==> src/rtl/ifu_fetch_if.sv <==
// Handshake bundle between the fetch unit, instruction memory, decoder and execute redirect.
// The master side is the fetch unit; the slave side is everything around it.
interface ifu_fetch_if #(
  parameter int XLEN = 32
);
  logic            mem_req_valid;
  logic            mem_req_ready;
  logic [XLEN-1:0] mem_req_addr;
  logic            mem_resp_valid;
  logic [XLEN-1:0] mem_resp_data;
  logic            inst_valid;
  logic            inst_ready;
  logic [XLEN-1:0] inst;
  logic [XLEN-1:0] inst_pc;
  logic            redirect_valid;
  logic [XLEN-1:0] redirect_pc;
  logic            fetch_misalign;

  modport master (
    output mem_req_valid, mem_req_addr,
    input  mem_req_ready,
    input  mem_resp_valid, mem_resp_data,
    output inst_valid, inst, inst_pc, fetch_misalign,
    input  inst_ready,
    input  redirect_valid, redirect_pc
  );

  modport slave (
    input  mem_req_valid, mem_req_addr,
    output mem_req_ready,
    output mem_resp_valid, mem_resp_data,
    input  inst_valid, inst, inst_pc, fetch_misalign,
    output inst_ready,
    output redirect_valid, redirect_pc
  );
endinterface

==> src/rtl/ifu_fetch.sv <==
// Single-outstanding instruction fetch unit: REQ -> WAIT -> HOLD with redirect handling.
// Optional IFU_MISALIGN_CHK_EN turns misaligned PCs into fault entries instead of fetches.
module ifu_fetch #(
  parameter int              XLEN     = 32,
  parameter logic [XLEN-1:0] RESET_PC = 32'h8000_0000
) (
  input  logic        clk,
  input  logic        rst_n,
  ifu_fetch_if.master bus
);

  typedef enum logic [1:0] {
    S_REQ,
    S_WAIT,
    S_HOLD
  } state_t;

  localparam logic [XLEN-1:0] NOP = XLEN'(32'h0000_0013);

  state_t          state, state_n;
  logic [XLEN-1:0] pc, pc_n;
  logic            drop, drop_n;
  logic [XLEN-1:0] inst_q, inst_n;
  logic [XLEN-1:0] inst_pc_q, inst_pc_n;

`ifdef IFU_MISALIGN_CHK_EN
  logic misalign_q, misalign_n;
  logic pc_misaligned;
  assign pc_misaligned = (pc[1:0] != 2'b00);
`endif

  always_ff @(posedge clk or negedge rst_n) begin
    if (!rst_n) begin
      state     <= S_REQ;
      pc        <= RESET_PC;
      drop      <= 1'b0;
      inst_q    <= NOP;
      inst_pc_q <= '0;
`ifdef IFU_MISALIGN_CHK_EN
      misalign_q <= 1'b0;
`endif
    end else begin
      state     <= state_n;
      pc        <= pc_n;
      drop      <= drop_n;
      inst_q    <= inst_n;
      inst_pc_q <= inst_pc_n;
`ifdef IFU_MISALIGN_CHK_EN
      misalign_q <= misalign_n;
`endif
    end
  end

  // Redirect is tested first in every state so it outranks handshakes and responses.
  always_comb begin
    state_n   = state;
    pc_n      = pc;
    drop_n    = drop;
    inst_n    = inst_q;
    inst_pc_n = inst_pc_q;
`ifdef IFU_MISALIGN_CHK_EN
    misalign_n = misalign_q;
`endif
    case (state)
      S_REQ: begin
        if (bus.redirect_valid) begin
          pc_n = bus.redirect_pc;
`ifdef IFU_MISALIGN_CHK_EN
        end else if (pc_misaligned) begin
          state_n    = S_HOLD;
          inst_n     = '0;
          inst_pc_n  = pc;
          misalign_n = 1'b1;
`endif
        end else if (bus.mem_req_ready) begin
          state_n = S_WAIT;
        end
      end
      S_WAIT: begin
        // A response landing in the redirect cycle completes the old request, so no drop is owed.
        if (bus.redirect_valid) begin
          pc_n = bus.redirect_pc;
          if (bus.mem_resp_valid) begin
            state_n = S_REQ;
            drop_n  = 1'b0;
          end else begin
            drop_n = 1'b1;
          end
        end else if (bus.mem_resp_valid) begin
          if (drop) begin
            drop_n  = 1'b0;
            state_n = S_REQ;
          end else begin
            state_n   = S_HOLD;
            inst_n    = bus.mem_resp_data;
            inst_pc_n = pc;
`ifdef IFU_MISALIGN_CHK_EN
            misalign_n = 1'b0;
`endif
          end
        end
      end
      S_HOLD: begin
        if (bus.redirect_valid) begin
          pc_n    = bus.redirect_pc;
          state_n = S_REQ;
`ifdef IFU_MISALIGN_CHK_EN
          misalign_n = 1'b0;
`endif
        end else if (bus.inst_ready) begin
          pc_n    = pc + XLEN'(4);
          state_n = S_REQ;
`ifdef IFU_MISALIGN_CHK_EN
          misalign_n = 1'b0;
`endif
        end
      end
      default: begin
        state_n = S_REQ;
      end
    endcase
  end

  // mem_req_valid is gated by rst_n so it drops immediately when reset asserts.
  always_comb begin
    bus.mem_req_valid = rst_n && (state == S_REQ);
`ifdef IFU_MISALIGN_CHK_EN
    if (pc_misaligned) begin
      bus.mem_req_valid = 1'b0;
    end
    bus.fetch_misalign = misalign_q;
`else
    bus.fetch_misalign = 1'b0;
`endif
    bus.mem_req_addr = pc;
    bus.inst_valid   = (state == S_HOLD);
    bus.inst         = inst_q;
    bus.inst_pc      = inst_pc_q;
  end

endmodule

==> src/flat_wrapper.sv <==
// flat-port wrapper written by rule: the top's interface ports become plain ports
module ifu_fetch_flat 
#(
  parameter int              XLEN     = 32,
  parameter logic [XLEN-1:0] RESET_PC = 32'h8000_0000
)
  (clk, rst_n, bus_mem_req_valid, bus_mem_req_addr, bus_mem_req_ready, bus_mem_resp_valid, bus_mem_resp_data, bus_inst_valid, bus_inst, bus_inst_pc, bus_fetch_misalign, bus_inst_ready, bus_redirect_valid, bus_redirect_pc);
  ifu_fetch_if #(.XLEN(XLEN)) bus_i ();
  input  logic clk;
  input  logic rst_n;
  output wire logic [$bits(bus_i.mem_req_valid)-1:0] bus_mem_req_valid;
  output wire logic [$bits(bus_i.mem_req_addr)-1:0] bus_mem_req_addr;
  input wire logic [$bits(bus_i.mem_req_ready)-1:0] bus_mem_req_ready;
  input wire logic [$bits(bus_i.mem_resp_valid)-1:0] bus_mem_resp_valid;
  input wire logic [$bits(bus_i.mem_resp_data)-1:0] bus_mem_resp_data;
  output wire logic [$bits(bus_i.inst_valid)-1:0] bus_inst_valid;
  output wire logic [$bits(bus_i.inst)-1:0] bus_inst;
  output wire logic [$bits(bus_i.inst_pc)-1:0] bus_inst_pc;
  output wire logic [$bits(bus_i.fetch_misalign)-1:0] bus_fetch_misalign;
  input wire logic [$bits(bus_i.inst_ready)-1:0] bus_inst_ready;
  input wire logic [$bits(bus_i.redirect_valid)-1:0] bus_redirect_valid;
  input wire logic [$bits(bus_i.redirect_pc)-1:0] bus_redirect_pc;
  assign bus_mem_req_valid = bus_i.mem_req_valid;
  assign bus_mem_req_addr = bus_i.mem_req_addr;
  assign bus_i.mem_req_ready = bus_mem_req_ready;
  assign bus_i.mem_resp_valid = bus_mem_resp_valid;
  assign bus_i.mem_resp_data = bus_mem_resp_data;
  assign bus_inst_valid = bus_i.inst_valid;
  assign bus_inst = bus_i.inst;
  assign bus_inst_pc = bus_i.inst_pc;
  assign bus_fetch_misalign = bus_i.fetch_misalign;
  assign bus_i.inst_ready = bus_inst_ready;
  assign bus_i.redirect_valid = bus_redirect_valid;
  assign bus_i.redirect_pc = bus_redirect_pc;
  ifu_fetch #(.XLEN(XLEN), .RESET_PC(RESET_PC)) u_core (.clk(clk), .rst_n(rst_n), .bus(bus_i));
endmodule
==> config.mk <==
export PLATFORM = asap7
export DESIGN_NAME = ifu_fetch_flat
export DESIGN_NICKNAME = d
export VERILOG_FILES = /design/src/rtl/ifu_fetch_if.sv /design/src/rtl/ifu_fetch.sv /design/src/flat_wrapper.sv
export SDC_FILE = /design/constraint.sdc
export NUM_CORES = 1
export LEC_CHECK = 0
export BUFFER_PORTS_ARGS = -buffer_cell BUFx2_ASAP7_75t_R
export CORE_UTILIZATION = 50
export CORNER = WC
export CTS_BUF_LIST = BUFx2_ASAP7_75t_R BUFx4_ASAP7_75t_R BUFx8_ASAP7_75t_R
export CTS_CLUSTER_DIAMETER = 50
export CTS_CLUSTER_SIZE = 14
export DETAILED_ROUTE_END_ITERATION = 10
export GPL_ROUTABILITY_DRIVEN = 0
export MAX_ROUTING_LAYER = M5
export PLACE_DENSITY_LB_ADDON = 0.12
export SLEW_MARGIN = 15
export SYNTH_ARGS = -nofsm -noshare
export SYNTH_HDL_FRONTEND = slang
export SYNTH_SLANG_ARGS = --single-unit
==> constraint.sdc <==
# times in ps, capacitances in fF
create_clock -name clk -period 510 [get_ports clk]
set_input_delay 76.5 -clock clk [delete_from_list [all_inputs] [get_ports clk]]
set_output_delay 76.5 -clock clk [all_outputs]
set_load 1 [all_outputs]
==> metrics.md, run 1 <==
| Metric | Value |
|---|---|
| Result of the run | `finished, final reports clean` |
| Number of max-capacitance violations reported | `0` |
| Number of vias in the routed layout | `between 5k and 6k` |
| Sum of M3 wire segment lengths after detailed routing | `788 um` |
| Cell count of the worst reg-to-reg path | `6` |
| Data required, critical path | `573 ps` |
| Maximum root-to-sink buffer count | `2` |
| Vias in the first global route | `about 5.7k` |
| Number of placement rows | `45` |
| WL final | `1689 um` |
| Startpoint of the worst hold path | `bus_redirect_pc[15]` |
| DRC violations left | `0` |
| Critical register-to-register path startpoint | `u_core.bus.mem_req_addr[10]` |
| YS warnings | `1` |
| Synthesized instance count | `558` |
| H-tree Lvls | `3` |
| Final instance area | `between 90 and 100 um2` |
| Top layer reached by signal wires | `M5` |
| Overflow after GRT | `0` |
| Most common flop cell mapped by yosys | `DFFASRHQNx1_ASAP7_75t_R` |
| Worst Hold Endpoint | `u_core.bus.mem_req_addr[15]` |
| Effective utilization at floorplan | `51.02%` |
| Proportion of layout cells with a drive suffix above 1 | `39.14%` |
| Detail Placement HPWL | `1270 um` |
| Fin Clk Skew | `approximately 6.4 ps` |
| Global-route usage over all layers | `12.99%` |
| Detailed Routing Iterations Pass 1 | `4` |
| Critical path startpoint category | `flop` |
| Worst R2R End | `u_core.bus.mem_req_addr[29]` |
| Final critical-path required period | `491.8 ps` |
| Placement Cell Area | `between 90 and 100 um2` |
| Ratio of final minimum period to clock period | `between 90% and 100%` |
| Worst-case headroom to the max-slew limit | `41.16%` |
| Slew at the pin with the worst max-slew slack | `roughly 190 ps` |
| Async S/R FF share, synth | `100.0%` |
| Top library cells by usage in the layout, fill and taps aside | `BUFx2_ASAP7_75t_R, INVx1_ASAP7_75t_R, DFFASRHQNx1_ASAP7_75t_R, TIEHIx1_ASAP7_75t_R, AO21x1_ASAP7_75t_R` |
| Total Neg Setup Slack | `0 ps` |
| Worst min-delay path class | `input pin to flop` |
| Number of nets in the layout | `~900` |
| Share of synthesized area occupied by flip-flops and latches | `49.17%` |
| Buffers on Ports | `between 150 and 200` |
| Most common cell after layout, fill and taps aside | `BUFx2_ASAP7_75t_R` |
| Synth-to-Final Area Change | `26.88%` |
| Number of inserted diodes | `0` |
| Cell depth of the worst min-delay path | `3` |
| Count of cell types in the netlist | `33` |
| Largest driver fanout on the critical path | `7` |
| Syn_area_per_cell | `0.1368 um2` |
| Drt wl/cell | `1.820 um` |
| Largest net degree at the start of global routing | `72` |
| Reg2Reg Setup Slack | `18 ps` |
| Fmax | `2.033 GHz` |
| DRT iter0 DRCs | `roughly 160` |
| Clock transition at the registers of the reported paths | `about 43 ps` |
| Total leakage power | `between 0.8 and 0.9 uW` |
| Worst skew pair latency | `95 ps` |
| Critical Path AT | `555 ps` |
| WL M4 | `156 um` |
| Number of hold violations in the final report | `0` |
| Synthesized area | `about 76 um2` |
| Power density relative to cell area | `6638 nW/um2` |
| Clock buffers created by TritonCTS | `9` |
| DIE WIDTH | `14.36 um` |
| First-pass GRT wire length | `2705 um` |
| Clock tree root driver cell | `BUFx4_ASAP7_75t_R` |
| Fin. max-slew vios | `0` |
| Critical path endpoint category | `flop` |
| Clock tree from TritonCTS | `built` |
| Die Footprint | `206.1 um2` |
| Worst Path Class, Setup | `flop to flop` |
| Post-CTS repair timing setup buffer count | `0` |
| Worst VDD drop | `1855 uV` |
| I/O pin count | `about 170` |
| Unrepaired setup endpoints after global routing | `no` |
| Routed vias/inst | `about 6.4` |
| Vertical die dimension | `around 14 um` |
| Area of the core | `149.6 um2` |
| M2 layer wirelength in the final routing | `654 um` |
| CTS sink cnt | `99` |
| Number of synthesized register bits | `about 100` |
| Count of antenna-violating nets left after detailed routing | `0` |
| Final setup fails | `0` |
## per-layer routing
| layer | vias to the layer above | GRT usage [%] |
|---|---|---|
| M1 | 2267 | - |
| M2 | 3200 | 23.25 |
| M3 | 412 | 19.28 |
| M4 | 97 | 2.303 |
| M5 | 0 | 4.264 |
| M6 | 0 | - |
| M7 | - | - |
## metrics by stage
step | total power, uW | worst slack, ps | std cells | util (%) | hold WS [ps]
final | 642.8 | 18.18 | 928 | 64.74 | 7.491
after global routing | 668.5 | 10.43 | 928 | 64.74 | 0.4983
after CTS | 646.9 | 12.68 | 927 | 64.68 | 4.314
after detailed placement | 556.8 | 18.21 | 910 | 63.63 | 102.1
after global placement | 553.4 | 24.06 | 910 | 63.63 | 101.6
after floorplan | 450.0 | 0.2482 | 656 | - | 33.66
## Yosys cell counts (2+ instances only)
master | number | area (um2)
OA211x2_ASAP7_75t_R | 2 | 0.2333
NAND2x1_ASAP7_75t_R | 38 | 3.324
BUFx3_ASAP7_75t_R | 4 | 0.3499
OR4x2_ASAP7_75t_R | 7 | 0.8165
OR2x2_ASAP7_75t_R | 8 | 0.6998
OA21x2_ASAP7_75t_R | 46 | 4.695
AOI21x1_ASAP7_75t_R | 2 | 0.2333
AOI22x1_ASAP7_75t_R | 14 | 2.041
OR4x1_ASAP7_75t_R | 9 | 0.9185
NOR2x1_ASAP7_75t_R | 7 | 0.6124
NOR3x1_ASAP7_75t_R | 2 | 0.3208
BUFx2_ASAP7_75t_R | 36 | 2.624
INVx1_ASAP7_75t_R | 106 | 4.636
OAI22x1_ASAP7_75t_R | 4 | 0.5832
AND3x1_ASAP7_75t_R | 6 | 0.5249
AO22x1_ASAP7_75t_R | 10 | 1.312
OR5x1_ASAP7_75t_R | 3 | 0.3499
AO21x1_ASAP7_75t_R | 63 | 5.511
AND2x2_ASAP7_75t_R | 35 | 3.062
AO32x1_ASAP7_75t_R | 3 | 0.3499
OR5x2_ASAP7_75t_R | 3 | 0.3937
OAI21x1_ASAP7_75t_R | 14 | 1.633
OR3x1_ASAP7_75t_R | 28 | 2.449
DFFASRHQNx1_ASAP7_75t_R | 99 | 37.53
## how the worst max path moves through the flow
stage	start	endpoint	slack, ps
floorplan	u_core.bus.mem_req_addr[7]	u_core.bus.mem_req_addr[28]	0.2
global placement	u_core.bus.mem_req_addr[8]	u_core.bus.mem_req_addr[25]	24
detailed placement	u_core.bus.mem_req_addr[13]	u_core.bus.mem_req_addr[25]	18
CTS	u_core.bus.mem_req_addr[13]	u_core.bus.mem_req_addr[25]	13
global route	u_core.bus.mem_req_addr[11]	u_core.bus.mem_req_addr[29]	10
finish	u_core.bus.mem_req_addr[10]	u_core.bus.mem_req_addr[29]	18
## power by group
part           switching, uW  internal, uW  leakage, uW  total, uW
clock                   57.7          34.2       0.0237       91.9
combinational            125           137        0.629        263
sequential              22.7           265        0.243        288
total                    205           436        0.896        643
## kinds of logic (layout without fill, tap and decap cells)
group	after synthesis	count (layout)	share of synthesized area, %
AO/OA/AOI/OAI	160	160	22.12
AND/OR/NAND/NOR	149	149	18.09
buffers and inverters	148	330	10.51
flip-flops	99	99	49.17
other	2	100	0.1146
## area by class of cell
| type | instances | area [um2] |
|---|---|---|
| flip-flops and latches | 99 | 37.53 |
| multi-input cells | 309 | 30.71 |
| well taps | 90 | 2.624 |
| clock inverters | 5 | 0.3353 |
| inverters | 106 | 4.636 |
| tie cells | 100 | 4.374 |
| fillers | 800 | 52.75 |
| repair buffers | 208 | 15.47 |
| clock buffers | 11 | 1.166 |
## state kept, by name, indices dropped and copies added (netlist names)
name                     flops
u_core.bus.inst             32
u_core.bus.inst_pc          32
u_core.bus.mem_req_addr     32
u_core.drop                  1
u_core.state                 2
## worst max-delay path, cell delays in order, from the launching register on
cell and delay, ps:
DFFASRHQNx1_ASAP7_75t_R 100, BUFx2_ASAP7_75t_R 51, OR4x1_ASAP7_75t_R 72, OR4x2_ASAP7_75t_R 87, OR5x1_ASAP7_75t_R 85, AO21x1_ASAP7_75t_R 40
AOI22x1_ASAP7_75t_R 21
## what timing repair did
| item | in CTS | in global routing |
|---|---|---|
| hold endpoints to repair | 28 | 1 |
| setup endpoints to repair | 0 | 2 |
| resized for setup | 0 | 1 |
| hold buffers | 1 | 1 |
Note: power is estimated with default switching activity, not from simulation.
==> run 2, diff against run 1 <==
==> constraint.sdc (replaced) <==
# times in ps, capacitances in fF
create_clock -name clk -period 510 [get_ports clk]
set_input_delay 76.5 -clock clk [delete_from_list [all_inputs] [get_ports clk]]
set_output_delay 76.5 -clock clk [all_outputs]
set_load 2 [all_outputs]
==> metrics.md, run 2 (same netlist as run 1, synthesis figures left out) <==
| Metric | Value |
|---|---|
| H-tree Lvls | `3 (unchanged)` |
| I/O pin count | `169 (unchanged)` |
| DRC violations left | `0 (unchanged)` |
| Number of placement rows | `45 (unchanged)` |
| Total leakage power | `0.8989 uW (was 0.8956 uW)` |
| Number of inserted diodes | `0 (unchanged)` |
| WL M4 | `152 um (was 156 um)` |
| Largest driver fanout on the critical path | `6 (was 7)` |
| Detailed Routing Iterations Pass 1 | `3 (was 4)` |
| First-pass GRT wire length | `2694 um (was 2705 um)` |
| Overflow after GRT | `0 (unchanged)` |
| Critical path startpoint category | `flop (unchanged)` |
| Worst min-delay path class | `input pin to flop (unchanged)` |
| M2 layer wirelength in the final routing | `662 um (was 654 um)` |
| Number of standard cells in the final layout excluding fillers | `926 (was 928)` |
| DRT iter0 DRCs | `141 (was 159)` |
| Clock transition at the registers of the reported paths | `44 ps (was 43 ps)` |
| Number of hold violations in the final report | `0 (unchanged)` |
| Vertical die dimension | `14.36 um (unchanged)` |
| Detail Placement HPWL | `1258 um (was 1270 um)` |
| Worst VDD drop | `1902 uV (was 1855 uV)` |
| Maximum root-to-sink buffer count | `2 (unchanged)` |
| Vias in the first global route | `5628 (was 5663)` |
| Effective utilization at floorplan | `51.02% (unchanged)` |
| Drt wl/cell | `1.810 um (was 1.820 um)` |
| Fin Clk Skew | `7.706 ps (was 6.446 ps)` |
| Worst-case headroom to the max-slew limit | `44.83% (was 41.16%)` |
| Cell depth of the worst min-delay path | `3 (unchanged)` |
| Critical Path AT | `555 ps (about the same)` |
| Area of the core | `149.6 um2 (unchanged)` |
| Cell type of the slowest stage on the worst timing path | `DFFASRHQNx1_ASAP7_75t_R (unchanged)` |
| Top library cells by usage in the layout, fill and taps aside | `BUFx2_ASAP7_75t_R, INVx1_ASAP7_75t_R, DFFASRHQNx1_ASAP7_75t_R, TIEHIx1_ASAP7_75t_R, AO21x1_ASAP7_75t_R (unchanged)` |
| Path length in cells of the critical path | `6 (unchanged)` |
| Fmax | `2.051 GHz (was 2.033 GHz)` |
| Crit-path cells | `BUFx2, OR4x1, OR4x2, OR5x1, AO21x1, AOI22x1 (unchanged)` |
| Global-route usage over all layers | `13.00% (was 12.99%)` |
| WL final | `1676 um (was 1689 um)` |
| CTS sink cnt | `99 (unchanged)` |
| Total Neg Setup Slack | `0 ps (unchanged)` |
| Power density relative to cell area | `6994 nW/um2 (was 6638 nW/um2)` |
| Most common cell after layout, fill and taps aside | `BUFx2_ASAP7_75t_R (unchanged)` |
| Clock buffers created by TritonCTS | `9 (unchanged)` |
| Sum of M3 wire segment lengths after detailed routing | `781 um (was 788 um)` |
| Final critical-path required period | `487.6 ps (was 491.8 ps)` |
| Final setup fails | `0 (unchanged)` |
| Number of max-capacitance violations reported | `0 (unchanged)` |
| Die Footprint | `206.1 um2 (unchanged)` |
| Cell count of the worst reg-to-reg path | `6 (unchanged)` |
| Ratio of final minimum period to clock period | `95.60% (was 96.43%)` |
| Largest net degree at the start of global routing | `52 (was 72)` |
| Proportion of layout cells with a drive suffix above 1 | `39.00% (was 39.14%)` |
| Unrepaired setup endpoints after global routing | `no (unchanged)` |
| Buffers on Ports | `167 (unchanged)` |
| Number of nets in the layout | `901 (was 903)` |
| Worst path bufs/invs | `1 (unchanged)` |
| Routed vias/inst | `6.448 (was 6.440)` |
| Slew at the pin with the worst max-slew slack | `176.6 ps (was 188.3 ps)` |
| Fin. max-slew vios | `0 (unchanged)` |
| Clock tree from TritonCTS | `built (unchanged)` |
| Worst Path Class, Setup | `flop to flop (unchanged)` |
| Setup slack at placement | `19.76 ps (was 18.21 ps)` |
| Count of antenna-violating nets left after detailed routing | `0 (unchanged)` |
| Top Family by Delay on Critical Path | `simple AND/OR/NAND/NOR gates (unchanged)` |
| Maximum cell stage delay along the critical path | `100 ps (about the same)` |
| Critical path endpoint category | `flop (unchanged)` |
| DIE WIDTH | `14.36 um (unchanged)` |
| Cell Count Post-Placement | `909 (was 910)` |
| Worst skew pair latency | `97 ps (was 95 ps)` |
| Final worst-path setup slack | `22.43 ps (was 18.18 ps)` |
| Clock tree root driver cell | `BUFx4_ASAP7_75t_R (unchanged)` |
| Number of vias in the routed layout | `5971 (was 5976)` |
| Data required, critical path | `577 ps (was 573 ps)` |
| PnR Total Power | `677.8 uW (was 642.8 uW)` |
| Result of the run | `finished, final reports clean (unchanged)` |
| Synth-to-Final Area Change | `26.97% (was 26.88%)` |
| Filler cells | `849 (was 800)` |
==> run 2: cell types whose count changed in the layout (fill, tap and decap cells not counted), moves of 2 or more <==
cell               change
BUFx2_ASAP7_75t_R      -5
BUFx3_ASAP7_75t_R      +2
BUFx8_ASAP7_75t_R      +2
INVx2_ASAP7_75t_R      -2
INVx3_ASAP7_75t_R      +2
==> run 2: layout make-up <==
class / instances / area [um2] / share of cell area (%)
flip-flops and latches: 99 / 37.53 / 38.72
multi-input cells: 309 / 30.71 / 31.68
repair buffers: 206 / 15.32 / 15.81
inverters: 106 / 4.636 / 4.784
tie cells: 100 / 4.374 / 4.513
well taps: 90 / 2.624 / 2.708
clock buffers: 12 / 1.443 / 1.489
clock inverters: 4 / 0.2770 / 0.2858
==> run 2: final timing paths <==
kind / startpoint / to / slack (ps)
min in group asynchronous: rst_n / u_core.bus.inst[8] / 17
min reg2reg: u_core.bus.mem_req_addr[31] / u_core.bus.inst_pc[31] / 99
max in group asynchronous: rst_n / u_core.bus.mem_req_addr[31] / 299
max: u_core.bus.mem_req_addr[11] / u_core.bus.mem_req_addr[29] / 22
min: bus_redirect_pc[16] / u_core.bus.mem_req_addr[16] / 7
max reg2reg: u_core.bus.mem_req_addr[11] / u_core.bus.mem_req_addr[29] / 22
==> run 2: layer usage <==
metal  GRT usage (%)  up-vias  part of all wire [%]
M1                 -     2263                     -
M6                 -        0                     0
M7                 -        -                     0
M4             2.722       95                   9.1
M5             3.868        0                   4.8
M2             23.56     3210                    39
M3             19.05      403                    47
==> run 2: through the flow <==
stage | hold slack [ps] | area, um2 | util, %
2_1_floorplan | 33.66 | 80.61 | -
3_3_place_gp | 101.6 | 95.11 | 63.58
3_5_place_dp | 102.3 | 95.11 | 63.58
4_1_cts | 5.202 | 96.90 | 64.78
5_1_grt | 1.202 | 96.91 | 64.79
6_report | 7.255 | 96.91 | 64.79
==> run 2: what timing repair did <==
| item | in CTS | in global routing |
|---|---|---|
| endpoints found under the hold margin | 25 | 0 |
| hold buffers | 1 | 0 |
| setup buffers | 0 | 0 |
| resized for setup | 0 | 1 |
| endpoints found under the setup margin | 0 | 1 |
==> run 2: report_power, final <==
part,internal (uW),leakage [uW],switching (uW),total [uW]
clock network,42.7,0.0286,57.1,99.9
logic,138,0.627,152,290
registers,265,0.243,22.3,288
total,446,0.899,231,678
==> run 2: worst min-delay path, stage by stage <==
cell and delay [ps]:
BUFx2_ASAP7_75t_R 24, OAI21x1_ASAP7_75t_R 18, AOI22x1_ASAP7_75t_R 13
